File: src/rtl/adder_arb_pkg.sv
// rtl/adder_arb_pkg.sv - shared constants, stage state encoding and id width helper
package adder_arb_pkg;

  localparam int MAX_REQ = 8;
  localparam int DATA_W  = 8;

  typedef enum logic {
    ST_EMPTY = 1'b0,
    ST_FULL  = 1'b1
  } state_t;

  function automatic int id_w(input int n);
    return (n < 2) ? 1 : $clog2(n);
  endfunction

endpackage

File: src/rtl/adder.sv
// rtl/adder.sv - shared W-bit ripple-carry adder, sum wraps modulo 2**W
module adder
  import adder_arb_pkg::*;
#(
  parameter int W = DATA_W
) (
  input  logic [W-1:0] i_a,
  input  logic [W-1:0] i_b,
  output logic [W-1:0] o_sum
);

  always_comb begin
    logic c;
    c     = 1'b0;
    o_sum = '0;
    for (int i = 0; i < W; i++) begin
      o_sum[i] = i_a[i] ^ i_b[i] ^ c;
      c        = (i_a[i] & i_b[i]) | (c & (i_a[i] ^ i_b[i]));
    end
  end

endmodule

File: src/rtl/rr_arbiter.sv
// rtl/rr_arbiter.sv - round-robin grant search starting at i_ptr, wrapping to 0
module rr_arbiter
  import adder_arb_pkg::*;
#(
  parameter int NUM_REQ = 4,
  parameter int ID_W    = id_w(NUM_REQ)
) (
  input  logic [NUM_REQ-1:0] i_req,
  input  logic               i_enable,
  input  logic [ID_W-1:0]    i_ptr,
  output logic [NUM_REQ-1:0] o_grant,
  output logic [ID_W-1:0]    o_grant_idx,
  output logic               o_any_grant
);

  always_comb begin
    logic [ID_W-1:0] v_idx;
    v_idx       = '0;
    o_grant     = '0;
    o_grant_idx = '0;
    o_any_grant = 1'b0;
    for (int i = 0; i < NUM_REQ; i++) begin
      v_idx = ID_W'((int'(i_ptr) + i) % NUM_REQ);
      if (i_enable && !o_any_grant && i_req[v_idx]) begin
        o_grant[v_idx] = 1'b1;
        o_grant_idx    = v_idx;
        o_any_grant    = 1'b1;
      end
    end
  end

endmodule

File: src/rtl/adder_share_arb.sv
// rtl/adder_share_arb.sv - shares one adder among NUM_REQ requesters through a one-entry stage
// ADDER_ARB_PRIO0_EN: requester 0 takes fixed priority over the round-robin search.
module adder_share_arb
  import adder_arb_pkg::*;
#(
  parameter int NUM_REQ = 4,
  parameter int ID_W    = id_w(NUM_REQ)
) (
  input  logic                      clk,
  input  logic                      rst,
  input  logic [NUM_REQ-1:0]        req_valid,
  output logic [NUM_REQ-1:0]        req_ready,
  input  logic [NUM_REQ*DATA_W-1:0] req_op0,
  input  logic [NUM_REQ*DATA_W-1:0] req_op1,
  output logic                      resp_valid,
  input  logic                      resp_ready,
  output logic [DATA_W-1:0]         resp_data,
  output logic [ID_W-1:0]           resp_id
);

  state_t              r_state, w_state_nxt;
  logic [ID_W-1:0]     r_rr_ptr, r_id;
  logic [DATA_W-1:0]   r_op0, r_op1, w_op0, w_op1, w_sum;
  logic [NUM_REQ-1:0]  w_arb_grant, w_grant;
  logic [ID_W-1:0]     w_arb_idx, w_grant_idx;
  logic                w_arb_any, w_accept, w_prio0, w_fire;

  assign w_accept = !rst && ((r_state == ST_EMPTY) || resp_ready);

  rr_arbiter #(.NUM_REQ(NUM_REQ), .ID_W(ID_W)) u_arb (
    .i_req       (req_valid),
    .i_enable    (w_accept),
    .i_ptr       (r_rr_ptr),
    .o_grant     (w_arb_grant),
    .o_grant_idx (w_arb_idx),
    .o_any_grant (w_arb_any)
  );

`ifdef ADDER_ARB_PRIO0_EN
  assign w_prio0 = w_accept && req_valid[0];
`else
  assign w_prio0 = 1'b0;
`endif

  always_comb begin
    w_grant     = w_arb_grant;
    w_grant_idx = w_arb_idx;
    w_fire      = w_arb_any;
    if (w_prio0) begin
      w_grant     = NUM_REQ'(1);
      w_grant_idx = '0;
      w_fire      = 1'b1;
    end
  end

  always_comb begin
    w_op0 = '0;
    w_op1 = '0;
    for (int i = 0; i < NUM_REQ; i++) begin
      if (w_grant[i]) begin
        w_op0 = req_op0[i*DATA_W +: DATA_W];
        w_op1 = req_op1[i*DATA_W +: DATA_W];
      end
    end
  end

  always_ff @(posedge clk) begin
    if (rst) r_state <= ST_EMPTY;
    else     r_state <= w_state_nxt;
  end

  // A drain and a reload in the same cycle keep the stage FULL.
  always_comb begin
    w_state_nxt = r_state;
    case (r_state)
      ST_EMPTY: if (w_fire) w_state_nxt = ST_FULL;
      ST_FULL: begin
        if (w_fire)          w_state_nxt = ST_FULL;
        else if (resp_ready) w_state_nxt = ST_EMPTY;
      end
      default: w_state_nxt = ST_EMPTY;
    endcase
  end

  always_ff @(posedge clk) begin
    if (rst) begin
      r_op0    <= '0;
      r_op1    <= '0;
      r_id     <= '0;
      r_rr_ptr <= '0;
    end else if (w_fire) begin
      r_op0 <= w_op0;
      r_op1 <= w_op1;
      r_id  <= w_grant_idx;
      if (!w_prio0) r_rr_ptr <= ID_W'((int'(w_grant_idx) + 1) % NUM_REQ);
    end
  end

  adder #(.W(DATA_W)) u_adder (
    .i_a   (r_op0),
    .i_b   (r_op1),
    .o_sum (w_sum)
  );

  // Outputs read zero for the whole reset cycle, even before the stage clears.
  assign req_ready  = w_grant;
  assign resp_valid = !rst && (r_state == ST_FULL);
  assign resp_data  = rst ? '0 : w_sum;
  assign resp_id    = rst ? '0 : r_id;

endmodule

File: config.mk
export PLATFORM = ihp-sg13g2
export DESIGN_NAME = adder_share_arb
export DESIGN_NICKNAME = d
export VERILOG_FILES = /design/src/rtl/adder_arb_pkg.sv /design/src/rtl/adder.sv /design/src/rtl/rr_arbiter.sv /design/src/rtl/adder_share_arb.sv
export SDC_FILE = /design/constraint.sdc
export NUM_CORES = 1
export LEC_CHECK = 0
export BUFFER_PORTS_ARGS = -buffer_cell sg13g2_buf_2
export CAP_MARGIN = 20
export CORE_ASPECT_RATIO = 0.9
export CORE_MARGIN = 30
export CORE_UTILIZATION = 40
export DETAILED_ROUTE_END_ITERATION = 10
export GPL_TIMING_DRIVEN = 0
export PLACE_DENSITY = 0.72
export SYNTH_ARGS = -nofsm -noshare
export SYNTH_HDL_FRONTEND = slang
export SYNTH_HIERARCHICAL = 1
export SYNTH_SLANG_ARGS = --single-unit
File: constraint.sdc
create_clock -name clk -period 2.4 [get_ports clk]
set_input_delay 0.12 -clock clk [delete_from_list [all_inputs] [get_ports clk]]
set_output_delay 0.12 -clock clk [all_outputs]
set_load 0.005 [all_outputs]
==> results.toml, run 1 <==
[drt]
via_per_inst = 6.323
vias = 2681
drtPass1Iterations = 4
drc_errors = 0
drtIter0Drc = 255
drtAntennaViolNets = 0
wirelength_um = 13150
wire_per_inst_um = 31.02

[global_routing]
antenna_found_initial = 0
grt_pass1_wl_um = 18950
grt_max_degree = 9
grt_util_all_layers_pct = 6.776
gr-total-overflow = 0
grt_pass1_vias = 2730

[worst_hold_path]
holdPathEnd = "r_op0[1]"
hp-class = "in2reg"
min_from = "rst"
min_path_cells = 2

[yosys]
synth.distinct_cells = 35
synth.area.top_cells = "dfrbpq_1, a221oi_1, nor2b_1"
ys_seq_elements = 21
yosysWarnings = 5
yosysSeqAreaShare_pct = 26.12
syn_area_per_cell_um2 = 13.68
synth_top_area_share_pct = 26.12
syn-cell-area_um2 = 3939
synth_top_area_cell = "dfrbpq_1"
synth-main-ff-cell = "dfrbpq_1"
syn_inst = 288

[power_and_ir_drop]
vdd_ir_drop_max_v = 0.002905
p_leak_nw = 288.5
clkPwrFrac_pct = 10.0
switching_share_pct = 35.81
intPower_mw = 1.084
power_density_nw_per_um2 = 330.2
comb_power_share_pct = 51.8
finalPower_mw = 1.690
sequentialPowerShare_pct = 38.2
total_switching_power_mw = 0.6050

[place]
dpl.cell_count = 414
dp_slack_ps = -97.47
dp_hpwl_um = 11120
place_congestion = 0.5616
port_buffers = 84
placed_area_um2 = 5006

[clocking]
clkTransAtPathRegs_ps = 40
cts.sinks = 21
numCtsBuffers = 5
cts_tree = "built"
cts_buffer_depth = 2
clk_latency_ps = 200
cts-root-buf = "buf_4"
hold_buffers = 0
htreeDepth = 2

[timing]
max_slew_margin_pct = 90.86
setup_viol = 0
final.setup.tns_ps = 0
period_share_pct = 93.48
tightest_slew_ps = 229.1
rsz0062_at_grt = "no"
clock.fmax_mhz = 445.7
holdWs_ps = 154.1
drv_fanout = 0
finalCriticalPeriod_ps = 2244
final_hold_viol_count = 0
fin_skew_ps = 5.512
slew_viol_final = 0
worst_slack_ps = 156.4

[cells_and_area]
area_growth_pct = 29.89
post-route-util_pct = 54.15
n_antenna_cell = 0
final_cells = 424
final_cell_mix = "buf_2, a221oi_1, nor2b_1, nand2_1, buf_1"
final_layout_size_suffix_gt1_share_pct = 26.89
final_area_um2 = 5117
seqCellArea_um2 = 1029
fin_nets = 494
multi_input_area_um2 = 2589
fillerInstances = 592
final_common_cell = "buf_2"

[critical_path]
cp-start-kind = "register"
worstReg2RegEnd = "r_op0[7]"
regToRegStartpoint = "r_rr_ptr[1]"
ff2ff_setup_slack_ps = 160
required_ps = 2450
worstSetupPathType = "reg2reg"
reg2reg_depth = 12
cp.arrival_ps = 2290
end_kind = "register"
worstPathMaxFanout = 8

[run]
maxCapViolations = 0

[floorplan]
ios = 86
start_util_pct = 41.69
fp.dieW_um = 164.6
rows = 24
core_area_um2 = 9449
die_h_um = 154.1
num_tap_cells = 0
dieArea_um2 = 25370

[status]
status = "complete, no violations"
## state kept, by name, summed over array words and instances (netlist names)
register  cells
r_id          2
r_op0         8
r_op1         8
r_rr_ptr      2
r_state       1
## synthesized netlist by cell type (4+ instances only)
cell      instances
nor2b_1          36
nor2_1           11
buf_2             6
nand3b_1          4
inv_1             5
o21ai_1          20
buf_1            10
buf_8             5
xor2_1            7
and2_1            6
nor3_1            8
a22oi_1          22
a221oi_1         37
dfrbpq_1         21
xnor2_1           9
a21oi_1           9
nand2_1          36
mux2_1           11
## worst max path at each step
stage | start | endpoint | slack (ps)
finish | r_rr_ptr[1] | r_op0[7] | 160
global route | r_rr_ptr[1] | r_op1[3] | 9
CTS | rst | r_op1[4] | 100
detailed placement | rst | r_op1[4] | -100
global placement | rst | r_op1[4] | 170
floorplan | rst | r_op0[6] | 630
## power by group through the flow
stage | registers (mW) | logic, mW | clock network [mW]
floorplan | 0.636 | 0.590 | 0
global placement | 0.654 | 0.794 | 0
detailed placement | 0.650 | 0.861 | 0
CTS | 0.644 | 0.864 | 0.172
global route | 0.652 | 0.948 | 0.185
finish | 0.645 | 0.876 | 0.169
## kinds of logic after synthesis
logic type	Yosys count	share of synthesized area, %
other	1	0.1843
AND/OR/NAND/NOR	115	25.43
flip-flops	21	26.12
AO/OA/AOI/OAI	92	27.71
XOR/XNOR	16	5.897
buffers and inverters	30	8.109
multiplexers	13	6.542
## final cells by class
class                      count  area share (%)
clock inverter                 3          0.3191
timing repair buffer         108           18.33
buffer                        23           5.355
sequential                    21           20.11
multi-input combinational    236           50.60
inverter                       7          0.8865
clock buffer                   5           1.418
tie                           21           2.979
## worst max-delay path: stages, from the launching register on
cell and delay, ps:
dfrbpq_1 210, buf_8 90, buf_1 170, mux2_1 200
a22oi_1 200, nand2b_1 100, a21oi_1 130, mux2_1 140
nor2b_2 200, buf_4 160, buf_1 220, a22oi_1 120
a221oi_1 170
## layer usage
metal | routed length [um] | vias to the layer above | part of all wire [%] | global-route usage [%]
Metal5 | 21 | - | 0.16 | 0
Metal4 | 786 | 2 | 6.0 | 0
Metal3 | 6291 | 120 | 48 | 11.65
Metal2 | 6052 | 1224 | 46 | 15.83
Metal1 | - | 1335 | - | -
## what timing repair did
item / CTS / global route
gates resized for setup: 0 / 2
endpoints found under the setup margin: 0 / 9
setup buffers: 0 / 2
No activity file was read; power rests on OpenSTA's default activity.
==> run 2, diff against run 1 <==
==> constraint.sdc (replaced) <==
create_clock -name clk -period 2.4 [get_ports clk]
set_input_delay 0.24 -clock clk [delete_from_list [all_inputs] [get_ports clk]]
set_output_delay 0.24 -clock clk [all_outputs]
set_load 0.005 [all_outputs]
==> run 2 against run 1 <==
- combinational power about the same
- hold slack better by 120 ps
- global-route usage about the same
- flip-flop and latch count unchanged
- via count down 0.26%
- critical path depth up 2
- power down 0.13%
- core utilization about the same
- routed wire length down 0.17%
- final cell count unchanged
- largest cell class unchanged
- sequential share of layout area about the same
- first-iteration DRC count down 18%
==> results.toml, run 2 (synthesis results as in run 1) <==
[critical_path]
cp-start-kind = "primary input"
crit_path_top_delay_cell = "buf_1"
critPathMaxStageDelay_ps = 220
regToRegStartpoint = "r_rr_ptr[1]"
worstPathMaxFanout = 8
cp.arrival_ps = 2310
end_kind = "register"
reg2reg_depth = 12
ff2ff_setup_slack_ps = 150
required_ps = 2440
worstSetupPathType = "in2reg"
cp_cell_sequence = "buf_1, buf_1, buf_2, a21oi_2, nor2b_1, a22oi_1, nor2b_2, mux2_1, mux2_1, nor2b_2, buf_4, buf_1, a22oi_1, a221oi_1"
worstReg2RegEnd = "r_op0[7]"
path_common_cell = "buf_1"

[floorplan]
die_h_um = 154.1
core_area_um2 = 9449
fp.dieW_um = 164.6
num_tap_cells = 0
start_util_pct = 41.69
rows = 24
dieArea_um2 = 25370
ios = 86

[drt]
via_per_inst = 6.307
drtPass1Iterations = 4
drtIter0Drc = 209
drc_errors = 0
vias = 2674
wirelength_um = 13130
wire_per_inst_um = 30.97
drtAntennaViolNets = 0

[power_and_ir_drop]
vdd_ir_drop_max_v = 0.002906
power_density_nw_per_um2 = 329.7
p_leak_nw = 288.5
finalPower_mw = 1.687

[clocking]
cts-root-buf = "buf_4"
cts_tree = "built"
hold_buffers = 0
clkTransAtPathRegs_ps = 40
htreeDepth = 2
clk_latency_ps = 200
cts_buffer_depth = 2
cts.sinks = 21
numCtsBuffers = 5

[place]
dpl.cell_count = 414
dp_slack_ps = -217.5
port_buffers = 84
placed_area_um2 = 5006
dp_hpwl_um = 11120
place_congestion = 0.5616

[worst_hold_path]
hp-class = "in2reg"
holdPathEnd = "r_op0[1]"
min_path_cells = 2
min_from = "rst"

[global_routing]
gr-usage-metal4_pct = 0
grt_use_metal3_pct = 11.65
gr-total-overflow = 0
grt_pass1_vias = 2736
grt_pass1_wl_um = 18980
grt_util_metal2_pct = 15.87
top_usage_layer = "Metal2"
antenna_found_initial = 0
grt_max_degree = 9
grt_util_all_layers_pct = 6.784

[cells_and_area]
post-route-util_pct = 54.17
final_cells = 424
seqCellArea_um2 = 1029
final_area_um2 = 5118
final_common_cell = "buf_2"
top_regs = "r_op0: 8 flops, r_op1: 8 flops"
multi_input_area_um2 = 2589
n_antenna_cell = 0
fillerInstances = 591
area_growth_pct = 29.94
final_cell_mix = "buf_2, a221oi_1, nor2b_1, nand2_1, buf_1"
final_layout_size_suffix_gt1_share_pct = 27.12
fin_nets = 494

[timing]
clock.fmax_mhz = 441.1
period_share_pct = 94.47
holdWs_ps = 276.9
worst_slack_ps = 132.8
finalCriticalPeriod_ps = 2267
tightest_slew_ps = 238.2
drv_fanout = 0
final_hold_viol_count = 0
rsz0062_at_grt = "no"
final.setup.tns_ps = 0
slew_viol_final = 0
max_slew_margin_pct = 90.50
fin_skew_ps = 7.000
setup_viol = 0

[run]
maxCapViolations = 0

[status]
status = "complete, no violations"
-- run 2: changes by cell type in the layout (fill, tap and decap cells not counted) --
cell,change
buf_1,-1
buf_2,+1
-- run 2: repair_timing --
action | CTS | global route
gates resized for setup | 1 | 2
setup buffers | 0 | 2
setup endpoints to repair | 4 | 11
pin swaps | 0 | 1
-- run 2: final cells by class --
class | count | area share (%)
multi-input combinational | 236 | 50.58
timing repair buffer | 108 | 18.36
inverter | 7 | 0.8862
sequential | 21 | 20.10
buffer | 23 | 5.353
clock buffer | 5 | 1.418
clock inverter | 3 | 0.3190
tie | 21 | 2.978
-- run 2: report_power, final --
part           switching [mW]  internal [mW]  total, mW
logic                   0.451          0.423      0.874
registers              0.0650          0.580      0.645
clock network          0.0871         0.0807      0.168
-- run 2: critical path, delay by kind of cell --
kind / cells / cell delay (ps)
compound gates: 4 / 600
buf+inv: 5 / 740
mux: 2 / 260
simple gates: 3 / 460
-- run 2: worst max-delay path by stage --
stage | startpoint | to | slack (ps) | cells past startpoint
global placement | rst | r_op1[4] | 50 | 12
CTS | rst | r_op1[4] | 60 | 15
global route | rst | r_op1[3] | 3 | 14
floorplan | rst | r_op0[6] | 510 | 12
finish | rst | r_op0[7] | 130 | 14
detailed placement | rst | r_op1[4] | -220 | 14
-- run 2: routing by layer --
metal   routed length, um  vias to the layer above  part of all wire, %
Metal3               6375                      113                   49
Metal4                718                        0                  5.5
Metal2               6036                     1227                   46
Metal1                  -                     1334                    -
Metal5                  0                        -                    0
==> run 3, diff against run 2 <==
--- a/config.mk
+++ b/config.mk
@@ -5,6 +5,7 @@
 export SDC_FILE = /design/constraint.sdc
 export NUM_CORES = 1
 export LEC_CHECK = 0
+export ABC_AREA = 1
 export BUFFER_PORTS_ARGS = -buffer_cell sg13g2_buf_2
 export CAP_MARGIN = 20
 export CORE_ASPECT_RATIO = 0.9
@@ -12,7 +13,7 @@
 export CORE_UTILIZATION = 40
 export DETAILED_ROUTE_END_ITERATION = 10
 export GPL_TIMING_DRIVEN = 0
-export PLACE_DENSITY = 0.72
+export PLACE_DENSITY = 0.7
 export SYNTH_ARGS = -nofsm -noshare
 export SYNTH_HDL_FRONTEND = slang
 export SYNTH_HIERARCHICAL = 1
==> constraint.sdc (replaced) <==
create_clock -name clk -period 2.4 [get_ports clk]
set_input_delay 0.72 -clock clk [delete_from_list [all_inputs] [get_ports clk]]
set_output_delay 0.72 -clock clk [all_outputs]
set_load 0.005 [all_outputs]
==> run 3 against run 2 <==
- clock skew down 5.4 ps
- register-to-register slack better by 100 ps
- sequential power up 2%
- non-clock buffer count up 13
- core utilization down 0.50 points
- clock power down 5%
- first-iteration DRC count down 33%
==> results.toml, run 3 <==
[timing]
tightest_slew_ps = 210.8
clock.fmax_mhz = 420.8
finalCriticalPeriod_ps = 2377
slew_viol_final = 0
rsz0062_at_grt = "yes"
max_slew_margin_pct = 91.59
fin_skew_ps = 1.560
setup_viol = 0
final_hold_viol_count = 0
drv_fanout = 0
period_share_pct = 99.02
final.setup.tns_ps = 0

[drt]
via_per_inst = 5.225
drtAntennaViolNets = 0
wire_per_inst_um = 22.90
wirelength_um = 11880
drc_errors = 0
vias = 2712
drtPass1Iterations = 4
drtIter0Drc = 139

[global_routing]
grt_util_all_layers_pct = 5.810
gr-total-overflow = 0
grt_pass1_wl_um = 17960
grt_max_degree = 9
antenna_found_initial = 0
grt_pass1_vias = 2735

[cells_and_area]
final_cell_mix = "nand2_1, buf_2, nand2_2"
final_common_cell = "nand2_1"
final_layout_size_suffix_gt1_share_pct = 37.57
top_regs = "r_op0: 8 flops, r_op1: 8 flops"
fillerInstances = 661
n_antenna_cell = 0
fin_nets = 589
final_cells = 519
area_growth_pct = 31.84

[critical_path]
worstSetupPathType = "in2out"
crit_family = "simple AND/OR/NAND/NOR gates"
cp.arrival_ps = 1660
cp-start-kind = "primary input"
cp_cell_sequence = "buf_2, nand2_1, nand3_1, nand2_2, a21oi_2, buf_1, nor3_2, and2_2, nand2_1, nand2_2, buf_2"
cp_num_buf_inv = 3
crit_path_top_delay_cell = "and2_2"
worstPathMaxFanout = 6
critPathMaxStageDelay_ps = 160
required_ps = 1680
end_kind = "primary output"
setup.worst_path.start = "req_valid[3]"
regToRegStartpoint = "r_rr_ptr[0]"

[floorplan]
rows = 26
num_tap_cells = 0
fp.dieW_um = 170.8
die_h_um = 159.7
start_util_pct = 40.70
ios = 86
core_area_um2 = 10850
dieArea_um2 = 27270

[yosys]
synth.distinct_cells = 28
yosysWarnings = 5
syn_area_per_cell_um2 = 12.03
syn-cell-area_um2 = 4416
synth_comb_area_leader = "simple AND/OR/NAND/NOR gates"
synth-compound-area-share_pct = 14.50
synth_top_area_cell = "dfrbpq_1"
synth.area.top_cells = "dfrbpq_1, nand2_1, nand2_2"
yosysSeqAreaShare_pct = 23.29
synth_top_cells_by_count = "nand2_1, a21oi_1, nand2_2"
synth_simple_gate_area_share_pct = 41.74
syn_inst = 367
synth_xor_area_share_pct = 4.601
synth-main-ff-cell = "dfrbpq_1"
synth_top_area_share_pct = 23.29
synthMuxAreaShare_pct = 0
ys_seq_elements = 21
synth_most_common_cell = "nand2_1"

[clocking]
cts-root-buf = "buf_4"
numCtsBuffers = 5
cts.sinks = 21
cts_buffer_depth = 2
cts_tree = "built"
hold_buffers = 0
clkTransAtPathRegs_ps = 40
clk_latency_ps = 190
htreeDepth = 2

[power_and_ir_drop]
power_density_nw_per_um2 = 456.3
vdd_ir_drop_max_v = 0.007718
p_leak_nw = 351.8
finalPower_mw = 2.657

[place]
place_congestion = 0.5311
dpl.cell_count = 489
dp_hpwl_um = 9989
port_buffers = 84

[run]
maxCapViolations = 0

[status]
status = "complete, no violations"

[worst_hold_path]
min_from = "r_id[1]"
hp-class = "reg2reg"
## run 3: changes by cell type after synthesis, sizes merged, moves of 6 or more
cell / before / now
a221oi: 37 / 0
inv: 7 / 31
a21oi: 10 / 59
a22oi: 22 / 0
nand2: 37 / 153
o21ai: 20 / 5
nor3: 9 / 3
xnor2: 9 / 3
mux2: 12 / 0
nor2b: 39 / 15
nand3: 2 / 23
## run 3: timing repair
item                       4_1_cts  5_1_grt
setup endpoints to repair       20       12
pin swaps                        7        6
resized for setup               13       16
setup buffers                   14       10
## run 3: worst paths after layout
check	endpoint	slack, ps	cells after the start
worst max register to register	r_op1[3]	250	20
worst max-delay path	req_ready[0]	20	11
worst min register to register	r_id[1]	300	2
worst min-delay path	r_id[1]	300	2
## run 3: layout make-up
class	count	area [um2]	area share, %
sequential	21	1029	17.67
inverter	31	217.7	3.739
timing repair buffer	125	1109	19.04
tie	21	152.4	2.618
clock buffer	5	72.58	1.246
buffer	19	486.3	8.352
clock inverter	3	16.33	0.2805
multi-input combinational	294	2740	47.06
## run 3: where the power goes
part | internal [mW] | switching (mW)
registers | 0.609 | 0.0469
clock network | 0.0805 | 0.0796
logic | 0.873 | 0.968
total | 1.56 | 1.09
## run 3: layer usage
metal	routed length, um	vias up	part of all wire (%)	global-route usage [%]
Metal1	-	1455	-	-
Metal2	6653	1185	56	15.28
Metal3	4822	72	41	8.622
Metal4	408	0	3.4	0
Metal5	0	-	0	0
## run 3: cell families after synthesis
logic type             after synthesis
AO/OA/AOI/OAI                       64
AND/OR/NAND/NOR                    216
other                                1
flip-flops                          21
buffers and inverters               51
XOR/XNOR                            14
## run 3: metrics by stage
step | hold slack, ps | setup slack (ps) | utilization [%] | instance area [um2]
after global routing | 329.1 | -38.69 | 53.66 | 5822
final | 301.8 | 23.43 | 53.66 | 5822
after global placement | 283.9 | -319.7 | 49.06 | 5323
after floorplan | 271.6 | 27.43 | - | 4561
after CTS | 305.6 | 9.627 | 52.53 | 5699
after detailed placement | 292.3 | -559.5 | 50.27 | 5454
## run 3: tightest hold or removal path: stages, from the launching register on
cell and delay, ps:
dfrbpq_1 180, nand2_1 40, a21oi_1 50
